### config.mk
export PLATFORM = ihp-sg13g2
export DESIGN_NAME = spi_tx_scheduler
export DESIGN_NICKNAME = d
export VERILOG_FILES = /design/src/rtl/spi_pkg.sv /design/src/rtl/spi_sync_fifo.sv /design/src/rtl/spi_tx_scheduler.sv
export SDC_FILE = /design/constraint.sdc
export NUM_CORES = 1
export LEC_CHECK = 0
export ABC_CLOCK_PERIOD_IN_PS = 2100
export BUFFER_PORTS_ARGS = -buffer_cell sg13g2_buf_2
export CORE_MARGIN = 35
export CORE_UTILIZATION = 61
export CTS_CLUSTER_SIZE = 6
export DETAILED_ROUTE_END_ITERATION = 8
export HOLD_SLACK_MARGIN = 0.08
export PLACE_DENSITY_LB_ADDON = 0.1
export SLEW_MARGIN = 20
export SYNTH_ARGS = -nofsm -noshare
export SYNTH_HDL_FRONTEND = slang
export SYNTH_HIERARCHICAL = 1
export SYNTH_SLANG_ARGS = --single-unit
### constraint.sdc
create_clock -name clk -period 2.1 [get_ports clk]
set_clock_uncertainty 0.1 [all_clocks]
set_input_delay 0.105 -clock clk [delete_from_list [all_inputs] [get_ports clk]]
set_output_delay 0.105 -clock clk [all_outputs]
set_load 0.01 [all_outputs]
### src/rtl/spi_pkg.sv
// Shared types and defaults for the SPI transmit path.
package spi_pkg;
  localparam int SPI_DATA_LENGTH = 8;
  localparam int SPI_FIFO_DEPTH  = 16;

  typedef enum logic [1:0] {
    IDLE = 2'd0,
    XFER = 2'd1,
    GAP  = 2'd2
  } spi_state_t;
endpackage

### src/rtl/spi_sync_fifo.sv
// Synchronous first-word fall-through FIFO with registered count and flush.
module spi_sync_fifo
  import spi_pkg::*;
#(
  parameter int DATA_LENGTH = SPI_DATA_LENGTH,
  parameter int FIFO_DEPTH  = SPI_FIFO_DEPTH
) (
  input  logic                        clk,
  input  logic                        rst,
  input  logic                        flush,
  input  logic                        push,
  input  logic                        pop,
  input  logic [DATA_LENGTH-1:0]      din,
  output logic [DATA_LENGTH-1:0]      dout,
  output logic                        full,
  output logic                        empty,
  output logic [$clog2(FIFO_DEPTH):0] count
);
  localparam int AW = $clog2(FIFO_DEPTH);

  logic [DATA_LENGTH-1:0] mem [FIFO_DEPTH];
  logic [AW-1:0]          wr_ptr, rd_ptr;
  logic                   do_push, do_pop;

  assign full    = (count == (AW+1)'(FIFO_DEPTH));
  assign empty   = (count == '0);
  // flush wins over both sides so a flushed queue cannot be refilled in the same edge
  assign do_push = push & ~full  & ~flush;
  assign do_pop  = pop  & ~empty & ~flush;
  assign dout    = mem[rd_ptr];

  always_ff @(posedge clk) begin
    if (do_push) mem[wr_ptr] <= din;
  end

  always_ff @(posedge clk) begin
    if (rst || flush) begin
      wr_ptr <= '0;
      rd_ptr <= '0;
      count  <= '0;
    end else begin
      if (do_push) wr_ptr <= wr_ptr + AW'(1);
      if (do_pop)  rd_ptr <= rd_ptr + AW'(1);
      case ({do_push, do_pop})
        2'b10:   count <= count + (AW+1)'(1);
        2'b01:   count <= count - (AW+1)'(1);
        default: count <= count;
      endcase
    end
  end
endmodule

### src/rtl/spi_tx_scheduler.sv
// Feeds queued bytes to the SPI master as fixed-length tx_en frames with a
// guaranteed low gap between frames so slave-select deasserts.
module spi_tx_scheduler
  import spi_pkg::*;
#(
  parameter int DATA_LENGTH = SPI_DATA_LENGTH,
  parameter int FIFO_DEPTH  = SPI_FIFO_DEPTH,
  parameter int XFER_CYCLES = 20,
  parameter int GAP_CYCLES  = 4
) (
  input  logic                        clk,
  input  logic                        rst,
  input  logic [DATA_LENGTH-1:0]      wr_data,
  input  logic                        wr_valid,
  output logic                        wr_ready,
  input  logic                        flush,
  output logic                        tx_en,
  output logic [DATA_LENGTH-1:0]      tx_data,
  output logic                        busy,
  output logic                        xfer_done,
  output logic [$clog2(FIFO_DEPTH):0] fifo_count
);
  localparam int MAXC = (XFER_CYCLES > GAP_CYCLES) ? XFER_CYCLES : GAP_CYCLES;
  localparam int CW   = $clog2(MAXC) + 1;

  spi_state_t             state, state_n;
  logic [CW-1:0]          cnt, cnt_n;
  logic                   tx_en_n, done_n;
  logic [DATA_LENGTH-1:0] tx_data_n;
  logic                   fifo_full, fifo_empty, pop, start;
  logic [DATA_LENGTH-1:0] fifo_dout;

  spi_sync_fifo #(.DATA_LENGTH(DATA_LENGTH), .FIFO_DEPTH(FIFO_DEPTH)) u_fifo (
    .clk   (clk),
    .rst   (rst),
    .flush (flush),
    .push  (wr_valid),
    .pop   (pop),
    .din   (wr_data),
    .dout  (fifo_dout),
    .full  (fifo_full),
    .empty (fifo_empty),
    .count (fifo_count)
  );

  assign wr_ready = ~fifo_full;
  assign busy     = (state != IDLE) | ~fifo_empty;
  // The last gap cycle may launch directly, giving exactly GAP_CYCLES low cycles.
  assign start    = ~fifo_empty & ~flush &
                    ((state == IDLE) || (state == GAP && cnt == '0));

  always_comb begin
    state_n   = state;
    cnt_n     = cnt;
    tx_en_n   = tx_en;
    tx_data_n = tx_data;
    done_n    = 1'b0;
    pop       = 1'b0;
    case (state)
      XFER: begin
        if (cnt == '0) begin
          tx_en_n = 1'b0;
          done_n  = 1'b1;
          cnt_n   = CW'(GAP_CYCLES - 1);
          state_n = GAP;
        end else begin
          cnt_n = cnt - CW'(1);
        end
      end
      GAP: begin
        if (cnt == '0) state_n = IDLE;
        else           cnt_n   = cnt - CW'(1);
      end
      default: state_n = IDLE;
    endcase
    if (start) begin
      pop       = 1'b1;
      tx_data_n = fifo_dout;
      tx_en_n   = 1'b1;
      cnt_n     = CW'(XFER_CYCLES - 1);
      state_n   = XFER;
    end
  end

  always_ff @(posedge clk) begin
    if (rst) begin
      state     <= IDLE;
      cnt       <= '0;
      tx_en     <= 1'b0;
      tx_data   <= '0;
      xfer_done <= 1'b0;
    end else begin
      state     <= state_n;
      cnt       <= cnt_n;
      tx_en     <= tx_en_n;
      tx_data   <= tx_data_n;
      xfer_done <= done_n;
    end
  end
endmodule

== Word level (Yosys, flattened, before mapping) ==
Memory sizes are Yosys's and may differ from the RTL's. A register that Yosys moved wholly into a read port is not among the register bits.
Cells that the tools add are included.
W data, S select, Z words.

* Equality and inequality tests: 11
* Reduce and logical (&&, ||, !) cells: 19
* Bitwise logic cells: 11
* Add/subtract/negate cells: 5
* Multiplexer cells: 16

{| class="wikitable"
|+ Operators with widths
! kind !! number
|-
| $mux W6 || 2
|-
| $pmux W6 S2 || 1
|-
| $pmux W5 S2 || 1
|-
| $reduce_and A2 Y1 || 5
|-
| $reduce_bool A2 Y1 || 5
|-
| $add A4 B1 Y4 const B || 2
|-
| $mux W1 || 8
|-
| $and A1 B1 Y1 || 6
|-
| $logic_not A6 Y1 || 1
|-
| $ne A3 B3 Y1 const B || 2
|-
| $sub A6 B1 Y6 const B || 1
|-
| $add A5 B1 Y5 const B || 1
|-
| $eq A5 B5 Y1 const B || 1
|-
| $logic_not A5 Y1 || 1
|-
| $mux W5 || 1
|-
| $sub A5 B1 Y5 const B || 1
|-
| $eq A2 B1 Y1 const B || 2
|-
| $eq A2 B2 Y1 const B || 2
|-
| $mux W2 || 2
|-
| $ne A2 B2 Y1 const B || 2
|-
| $not A1 Y1 || 4
|-
| $pmux W2 S2 || 1
|-
| $reduce_or A2 Y1 || 2
|-
| $ne A3 B2 Y1 const B || 1
|-
| 6 further kinds || 7
|}

* Output and inout port bits: 17
* Word-level logic and storage cells: 72
* Register bits: 23
* Bits of input ports: 12
* Memories: 1
* Bits in writable memories: 128

{| class="wikitable"
|+ Memory list
! memory !! words !! bits a word !! rd ports !! clocked after memory_dff !! write ports !! RTL line !! text
|-
| u_fifo.mem || 16 || 8 || 1 || 1 || 1 || spi_sync_fifo.sv:21 || <nowiki>logic [DATA_LENGTH-1:0] mem [FIFO_DEPTH];</nowiki>
|}

== Logic depth before layout (Yosys ltp) ==
Gate-level depths: netlist of the first run.

* Depth after elaboration: 9
* Depth in mapped cells: 12
* Gate-level depth less buffers: 10

== Modules after synthesis ==
The synthesis of the first run kept the hierarchy.

{| class="wikitable"
|+ Modules (own cells, without submodules)
! module !! area an instance (sq um) !! instances !! cells an instance !! seq. area each (sq um)
|-
| spi_sync_fifo || 12,374.2 || 1 || 467 || 7,103.4
|-
| spi_tx_scheduler || 1,830.7 || 1 || 107 || 881.8
|}

== Worst setup path before layout of the first run ==
No wires, ideal clock.

* Path kind: register -> register
* From: reg u_fifo.count[0]
* To: reg u_fifo.count[2]
* Path buffers: 2
* Setup slack: 0.275 ns
* Clock period less this slack: 1.825 ns
* Setup time: 0.122 ns
* Required time: 1.878 ns
* Arrival: 1.603 ns
* Stages on the path, launching flop included: 13
* Cell sequence: dfrbpq_1 -> buf_4 -> or4_1 -> buf_2 -> nor2_1 -> or3_1 -> a21o_2 -> inv_8 -> inv_1 -> a21oi_1 -> a21oi_1 -> o21ai_1 -> mux2_1

* Cells in the longest elaborated chain, start to end: 9
* Elaborated cells on any way between the ends: 17
* Those cells by class: add/sub: 2; eq/ne: 3; mux: 2; bitwise: 8; reduce/logical: 2

{| class="wikitable"
|+ RTL lines
! item !! RTL line !! text
|-
| from (decl) || spi_sync_fifo.sv:17 || <nowiki>output logic [$clog2(FIFO_DEPTH):0] count</nowiki>
|-
| from (signal assigned) || spi_sync_fifo.sv:45 || <nowiki>2'b10: count <= count + (AW+1)'(1);</nowiki>
|-
| from (signal assigned) || spi_sync_fifo.sv:46 || <nowiki>2'b01: count <= count - (AW+1)'(1);</nowiki>
|-
| from (signal assigned) || spi_sync_fifo.sv:47 || <nowiki>default: count <= count;</nowiki>
|-
| $logic_not A5 Y1 * || spi_sync_fifo.sv:26 || <nowiki>assign empty = (count == '0);</nowiki>
|-
| via fifo_empty || spi_tx_scheduler.sv:30 || <nowiki>logic fifo_full, fifo_empty, pop, start;</nowiki>
|-
| $not A1 Y1 * || spi_tx_scheduler.sv:49 || <nowiki>assign start = ~fifo_empty & ~flush &</nowiki>
|-
| $and A1 B1 Y1 * (2 in a row) || spi_tx_scheduler.sv:49 ||
|-
| $mux W1 * || spi_tx_scheduler.sv:76 || <nowiki>if (start) begin</nowiki>
|-
| via pop || spi_tx_scheduler.sv:30 ||
|-
| $and A1 B1 Y1 * (2 in a row) || spi_sync_fifo.sv:29 || <nowiki>assign do_pop = pop & ~empty & ~flush;</nowiki>
|-
| $eq A2 B1 Y1 / $eq A2 B2 Y1 (equally long branches) || spi_sync_fifo.sv:44 || <nowiki>case ({do_push, do_pop})</nowiki>
|-
| $pmux W5 S2 / $reduce_bool A2 Y1 (equally long branches) || -- ||
|}

Mark *: on every way through the listed nets, which the timed path passes. The rest lies on a longest branch.
A chain may end at the register's enable or synchronous reset.

== Final worst setup path of the first run ==
* From: reg u_fifo.count[3]
* To: reg u_fifo.count[4]

The elaborated chain is that of the path after synthesis.

==> flow_metrics.tcl, run 1 <==
set metrics [dict create \
    setup_tns_ns 0 \
    critPathKind "reg -> reg" \
    avgSynthCellArea_um2 24.7 \
    worst_setup_path_end_kind "flip-flop" \
    status "finished, violations left" \
    worstPathMaxFanout 6 \
    power_leakage_nw 455 \
    routed_wl_um 24600 \
    path_clk_slew_ns 0.03 \
    layout_setup_ws_ns 0.0614 \
    fp-row-count 39 \
    hp-start "flush" \
    max-vdd-ir-drop_uv 8210 \
    cts_max_level 5 \
    regToRegEndpoint "u_fifo/count[4]$_SDFFE_PP0P_" \
    r2r-start "u_fifo/count[3]$_SDFFE_PP0P_" \
    yosys_warnings 4 \
    crit_required_ns 2.25 \
    drv_fanout 1 \
    postSynthCellCount 574 \
    violations "max-fanout violations" \
    place_ws_ns 0.0796 \
    muxShareOfSynthArea_pct 28.7 \
    taps 0 \
    synth_comb_area_leader "multiplexers" \
    ff2ff_setup_slack_ns 0.06 \
    worst_pin_slew_ns 0.968 \
    grt_pass1_vias 5367 \
    post-route-min-period_ns 2.04 \
    layout-drive-gt1-share_pct 11.0 \
    utilization_pct 77.0 \
    die_h_um 223 \
    path_cells "or4_1 -> nor2_1 -> or3_1 -> a21o_2 -> inv_8 -> inv_1 -> nor2_1 -> nor4_1 -> dlygate4sd3_1 -> a21oi_1 -> nor2_1" \
    synth_compound_area_share_pct 2.36 \
    synth_area_um2 14200 \
    drtIter0Drc 266 \
    placed_cells 759 \
    synthXorXnorAreaFrac_pct 1.12 \
    io_pins 29 \
    die_area_um2 49600 \
    drt_pre_antenna_iters 4 \
    cts_buffers 49 \
    cts-root-buf "buf_8" \
    core_area_um2 22400 \
    grt_pass1_wl_um 37500 \
    final_antenna_net_count 0 \
    antennaDiodeCount 0 \
    portBuffers 28 \
    final_cells 825 \
    overflow 0 \
    fmax_mhz 491 \
    setup_viol 0 \
    whs_path_depth 7 \
    die-width_um 223 \
    avgViaCountPerCell 6.12 \
    fillers 817 \
    remaining_drc_errors 0 \
    crit_path_top_delay_cell "dlygate4sd3_1" \
    clk_latency_ns 0.37 \
    startpoint_type "flip-flop" \
    flow.area_growth_from_synthesis_pct 21.5 \
    synth-main-ff-cell "dfrbpq_1" \
    post-route-period-util_pct 97.1 \
    via_count 5050 \
    clock_sinks 163 \
    rsz0062_at_grt "yes" \
    arrival_ns 2.18 \
    power_density_nw_per_um2 460 \
    drv_slew 0 \
    relSlewSlack_pct 61.4 \
    wl_per_cell_um 29.9 \
    antenna_found_initial 0 \
    total_power_mw 7.94 \
    place.gp.congestion 0.503 \
    synth_simple_gate_area_share_pct 7.45 \
    place.detailed.hpwl_um 17400 \
    cts_buffer_depth 3 \
    synth.distinct_cells 34 \
    cpPeakStageDelay_ns 0.40 \
    worstRegToRegCells 11 \
    final_nets 836 \
    initial_core_util_pct 63.3 \
    hold_viol 0 \
    critPathMostFrequentCell "nor2_1" \
    hold_class "in -> reg" \
    cts_tree "built" \
    grt_max_degree 17 \
    grt_util_all_layers_pct 6.66 \
    cp-startpoint "u_fifo/count[3]$_SDFFE_PP0P_" \
    synth_seq_cells 163 \
    hold-path-endpoint "u_fifo/count[0]$_SDFFE_PP0P_" \
    drv_cap 0 \
    yosysSeqAreaShare_pct 56.2 \
]
-- sequential cells by signal, indices dropped and copies added, names as in the netlist, named ones only --
name / flops
state: 2
u_fifo/rd_ptr: 4
u_fifo/mem: 128
u_fifo/count: 5
cnt: 6
u_fifo/wr_ptr: 4
xfer_done: 1
tx_data: 8
tx_en: 1
-- routing by layer --
layer,share of wire [%],up-vias,wire length [um],global-route usage (%)
Metal1,-,2578,-,-
Metal2,51,2326,12700,16.7
Metal3,44,146,10900,10.6
Metal4,4.4,0,1070,0.0353
Metal5,0,-,0,0
-- logic make-up after synthesis --
group / count (synthesis)
mux: 181
compound gates: 32
other cells: 2
buf+inv: 69
simple gates: 116
flops: 163
xor+xnor: 11
-- cell usage in the layout (no fill, tap or decap), drive strengths merged, types with 8 or more instances in the layout --
cell type and count:
a21oi 14, buf 134, dfrbpq 163, dlygate4sd3 11
inv 14, mux2 141, mux4 40, nand2 16
nand3 9, nor2 29, nor2b 20, nor3 11
nor4 8, o21ai 10, tiehi 163
-- final cells by class --
type | instances | area [um2] | share of cell area [%]
clock buffers | 49 | 1500 | 8.71
flip-flops and latches | 163 | 7990 | 46.2
clock inverters | 3 | 16.3 | 0.0946
tie cells | 163 | 1180 | 6.85
multi-input cells | 340 | 5640 | 32.7
repair buffers | 96 | 862 | 4.99
inverters | 11 | 72.6 | 0.420
-- how the worst max path moves through the flow --
stage | end | slack, ns | depth (start not counted)
after detailed placement | u_fifo/mem[5][2]$_DFFE_PP_ | 0.08 | 4
after global placement | u_fifo/mem[5][4]$_DFFE_PP_ | 0.16 | 4
after global routing | u_fifo/count[3]$_SDFFE_PP0P_ | -0.06 | 10
final | u_fifo/count[4]$_SDFFE_PP0P_ | 0.06 | 11
after floorplan | u_fifo/count[2]$_SDFFE_PP0P_ | 0.28 | 12
after CTS | u_fifo/count[4]$_SDFFE_PP0P_ | 0.04 | 11
-- where the power goes --
group	internal (mW)	switching [mW]	total (mW)
Combinational	0.156	0.142	0.298
Clock	2.26	1.01	3.27
Sequential	4.34	0.0342	4.37
-- worst max-delay path: cells and delay by family, from the launching register on --
family                 cells  cell delay, ns
AND/OR/NAND/NOR            6            0.84
AO/OA/AOI/OAI              2            0.21
flip-flops                 1            0.23
buffers and inverters      3            0.51
-- cells in the mapped netlist, drive strengths merged (6+ instances only) --
master	instances	area, um2
a21oi	14	132
buf	58	497
dfrbpq	163	7990
inv	11	72.6
mux2	141	2560
mux4	40	1520
nand2	16	120
nand3	9	81.6
nor2	29	210
nor2b	20	181
nor3	11	99.8
nor4	8	120
o21ai	10	90.7
xor2	6	87.1
-- stage by stage --
stage | area, um2 | hold slack (ns)
floorplan | 15400 | 0.168
global placement | 15500 | 0.183
detailed placement | 15500 | 0.181
CTS | 17200 | 0.127
global route | 17300 | 0.181
finish | 17300 | 0.156
-- what timing repair did --
action,CTS,global route
endpoints found under the hold margin,94,0
setup buffers,0,3
hold buffers,11,0
gates resized for setup,0,1
endpoints found under the setup margin,0,16
No activity file was read; power rests on OpenSTA's default activity.
==> run 2: changes to the inputs <==
- ABC_CLOCK_PERIOD_IN_PS: 2100 -> 2000
- clock period: 2.1 -> 2 ns (I/O delays scaled with it)
==> flow_metrics.tcl, run 2 (synthesis gave the netlist of run 1 again) <==
set metrics [dict create \
    status "finished, violations left" \
    violations "max-fanout violations" \
    wl_metal4_um 690 \
    cts_tree "built" \
    drv_slew 0 \
    die_h_um 223 \
    relSlewSlack_pct 65.3 \
    layout.cells.most_common_list "dfrbpq_1, tiehi, mux2_1" \
    final_cells 826 \
    fmax_mhz 539 \
    cts_setup_buffers 0 \
    initial_core_util_pct 63.3 \
    rsz0062_at_grt "yes" \
    io_pins 29 \
    worst_pin_slew_ns 0.870 \
    place.detailed.hpwl_um 17600 \
    antenna_found_initial 0 \
    place.gp.congestion 0.504 \
    grt_util_all_layers_pct 6.83 \
    cts_buffers 49 \
    utilization_pct 77.1 \
    taps 0 \
    cts_buffer_depth 3 \
    drv_fanout 1 \
    hp-start "cnt[5]$_SDFFE_PP0P_" \
    cts_max_level 5 \
    max-vdd-ir-drop_uv 8030 \
    setup_viol 0 \
    busiest_layer "Metal2" \
    worst_setup_path_end_kind "flip-flop" \
    grt_pass1_wl_um 38100 \
    path_clk_slew_ns 0.03 \
    core_area_um2 22400 \
    total_power_mw 8.35 \
    clk_latency_ns 0.37 \
    placed_cells 763 \
    avgViaCountPerCell 6.07 \
    cts-root-buf "buf_8" \
    largest_register_ffs 128 \
    via_count 5012 \
    grt_pass1_vias 5348 \
    critPathKind "reg -> reg" \
    grt_max_degree 17 \
    routed_wl_um 24900 \
    hold_viol 0 \
    regMostFlops "u_fifo/mem" \
    clock_sinks 163 \
    startpoint_type "flip-flop" \
    remaining_drc_errors 0 \
    power_density_nw_per_um2 483 \
    drt_pre_antenna_iters 4 \
    final_antenna_net_count 0 \
    post-route-min-period_ns 1.86 \
    worstPathMaxFanout 6 \
    r2r-start "u_fifo/count[3]$_SDFFE_PP0P_" \
    use_metal2_pct 16.6 \
    die-width_um 223 \
    portBuffers 28 \
    fp-row-count 39 \
    layout_setup_ws_ns 0.144 \
    ff2ff_setup_slack_ns 0.14 \
    top_regs "u_fifo/mem (128), tx_data (8), cnt (6)" \
    overflow 0 \
    crit_required_ns 2.15 \
    grt_util_metal3_pct 11.3 \
    holdWs_ns 0.194 \
    die_area_um2 49600 \
    place_ws_ns 0.0627 \
    wl_metal2_um 12900 \
    drtIter0Drc 308 \
    hold_class "reg -> reg" \
    wl_per_cell_um 30.1 \
    cp-startpoint "u_fifo/count[3]$_SDFFE_PP0P_" \
    final_nets 837 \
    post-route-period-util_pct 92.8 \
    arrival_ns 2.00 \
    power_leakage_nw 453 \
    drv_cap 0 \
    layout-drive-gt1-share_pct 11.3 \
    wl_metal3_um 11300 \
    antennaDiodeCount 0 \
    use_metal4_pct 0 \
    flow.area_growth_from_synthesis_pct 21.8 \
]
run 2: through the flow:
step	setup TNS [ns]	instance area, um2
5_1_grt	-0.00875	17300
4_1_cts	0	17300
2_1_floorplan	0	15400
3_5_place_dp	0	15600
6_report	0	17300
3_3_place_gp	0	15600
run 2: worst max-delay path, cell delays in order (launching register included):
cell	delay, ns
dfrbpq_1	0.23
or4_1	0.20
o21ai_1	0.22
nor3_1	0.53
buf_4	0.28
mux2_1	0.17
run 2: routing by layer:
| layer | vias to the layer above | part of all wire [%] |
|---|---|---|
| Metal1 | 2574 | - |
| Metal2 | 2314 | 52 |
| Metal3 | 124 | 45 |
| Metal4 | 0 | 2.8 |
| Metal5 | - | 0 |
run 2: repair_timing:
item | CTS | global route
hold buffers | 11 | 0
endpoints found under the setup margin | 0 | 7
endpoints found under the hold margin | 85 | 0
gates resized for setup | 0 | 1
run 2: cell type report:
type	instances	area [um2]
sequential	163	7990
multi-input combinational	340	5640
fill	832	5130
clock buffer	49	1500
tie	163	1180
timing repair buffer	97	902
inverter	11	72.6
clock inverter	3	16.3
run 2: path summary, 6_finish.rpt:
check        depth (start not counted)                           to
max                                  5  u_fifo/mem[13][3]$_DFFE_PP_
min                                  2          cnt[5]$_SDFFE_PP0P_
max reg2reg                          5  u_fifo/mem[13][3]$_DFFE_PP_
min reg2reg                          2          cnt[5]$_SDFFE_PP0P_
run 2: where the power goes:
group / internal [mW] / total [mW] / switching, mW
combinational: 0.164 / 0.315 / 0.151
clock: 2.37 / 3.45 / 1.08
sequential: 4.55 / 4.59 / 0.0364
==> run 3: changes to the inputs <==
- ABC_CLOCK_PERIOD_IN_PS: 2000 -> 2110
- clock period: 2 -> 2.11 ns (I/O delays scaled with it)
==> flow_metrics.tcl, run 3 (synthesis gave the netlist of run 1 again) <==
set metrics [dict create \
    avgViaCountPerCell 6.18 \
    top_regs "u_fifo/mem (128), tx_data (8), cnt (6)" \
    die_area_um2 49600 \
    grt_util_all_layers_pct 6.79 \
    holdWs_ns 0.146 \
    portBuffers 28 \
    clk_latency_ns 0.37 \
    worst_pin_slew_ns 0.938 \
    die_h_um 223 \
    regMostFlops "u_fifo/mem" \
    wl_per_cell_um 30.2 \
    grt_pass1_wl_um 38000 \
    initial_core_util_pct 63.3 \
    status "finished, violations left" \
    drv_fanout 1 \
    cts_buffer_depth 3 \
    remaining_drc_errors 0 \
    antennaDiodeCount 0 \
    cts_tree "built" \
    grt_pass1_vias 5404 \
    largest_register_ffs 128 \
    wl_metal3_um 11300 \
    layout-drive-gt1-share_pct 11.2 \
    setup_tns_ns 0 \
    die-width_um 223 \
    final_antenna_net_count 0 \
    relSlewSlack_pct 62.6 \
    crit_required_ns 2.26 \
    place.gp.congestion 0.503 \
    drtIter0Drc 281 \
    drv_slew 0 \
    cts-root-buf "buf_8" \
    post-route-period-util_pct 92.7 \
    critPathMostFrequentCell "o21ai_1" \
    via_count 5055 \
    overflow 0 \
    path_clk_slew_ns 0.02 \
    drv_cap 0 \
    post-route-min-period_ns 1.96 \
    drt_pre_antenna_iters 4 \
    io_pins 29 \
    place.detailed.hpwl_um 17500 \
    power_density_nw_per_um2 461 \
    cts_buffers 49 \
    arrival_ns 2.11 \
    routed_wl_um 24700 \
    fp-row-count 39 \
    setup_viol 0 \
    layout.cells.most_common_list "dfrbpq_1, tiehi, mux2_1" \
    flow.area_growth_from_synthesis_pct 21.3 \
    crit_path_top_delay_cell "or4_1" \
    final_nets 829 \
    startpoint_type "flip-flop" \
    fmax_mhz 512 \
    path_cells "or4_1 -> nor2_1 -> or3_1 -> a21o_2 -> inv_8 -> nand2_1 -> o21ai_1 -> a221oi_1 -> o21ai_1 -> mux2_1" \
    core_area_um2 22400 \
    grt_max_degree 17 \
    hold_viol 0 \
    power_leakage_nw 459 \
    worst_setup_path_end_kind "flip-flop" \
    wl_metal4_um 763 \
    violations "max-fanout violations" \
    worstPathMaxFanout 6 \
    rsz0062_at_grt "no" \
    antenna_found_initial 0 \
    hold_class "in -> reg" \
    taps 0 \
    clock_sinks 163 \
    critPathKind "reg -> reg" \
    dr.max_layer_used "Metal5" \
    wl_metal2_um 12700 \
    cpPeakStageDelay_ns 0.31 \
    cts_max_level 5 \
    max-vdd-ir-drop_uv 3160 \
]
run 3: cell type report:
| type | count | area, um2 |
|---|---|---|
| Fill cell | 813 | 5200 |
| Sequential cell | 163 | 7990 |
| Inverter | 11 | 72.6 |
| Clock inverter | 3 | 16.3 |
| Clock buffer | 49 | 1500 |
| Tie cell | 163 | 1180 |
| Timing Repair Buffer | 89 | 827 |
| Multi-Input combinational cell | 340 | 5640 |
run 3: power breakdown:
part           switching (mW)  internal (mW)  total [mW]
logic                   0.147          0.155       0.301
clock network            1.04           2.25        3.29
registers              0.0356           4.32        4.35
total                    1.22           6.72        7.94
run 3: what timing repair did:
item / in CTS / in global routing
setup endpoints to repair: 0 / 2
setup buffers: 0 / 0
hold buffers: 10 / 0
gates resized for setup: 0 / 1
hold endpoints to repair: 93 / 0
run 3: worst paths after layout:
kind                                                    from                      endpoint  slack [ns]  cells after the start
worst max-delay path            u_fifo/count[3]$_SDFFE_PP0P_  u_fifo/count[3]$_SDFFE_PP0P_        0.15                     10
worst min-delay path                                   flush  u_fifo/count[4]$_SDFFE_PP0P_        0.15                      5
worst max register to register  u_fifo/count[3]$_SDFFE_PP0P_  u_fifo/count[3]$_SDFFE_PP0P_        0.15                     10
worst min register to register            tx_en$_SDFFE_PP0P_            tx_en$_SDFFE_PP0P_        0.20                      2
run 3: worst max-delay path, delay by kind of cell, from the launching register on:
kind                   cells  cell delay (ns)
AO/OA/AOI/OAI              4             0.61
buffers and inverters      1             0.04
multiplexers               1             0.17
flip-flops                 1             0.22
AND/OR/NAND/NOR            4             0.68
run 3: metal layers:
metal | GRT usage, % | up-vias
Metal2 | 16.5 | 2368
Metal3 | 11.0 | 132
Metal1 | - | 2553
Metal5 | 0 | -
Metal4 | 0.203 | 2
run 3: metrics by stage:
step,setup slack (ns),instances,power (mW),area (um2),utilization (%)
floorplan,0.285,735,4.59,15400,-
global placement,0.231,756,4.66,15500,69.3
detailed placement,0.133,756,4.67,15500,69.3
CTS,0.114,818,7.95,17200,76.8
global route,0.00421,818,8.13,17200,76.8
finish,0.155,818,7.94,17200,76.8
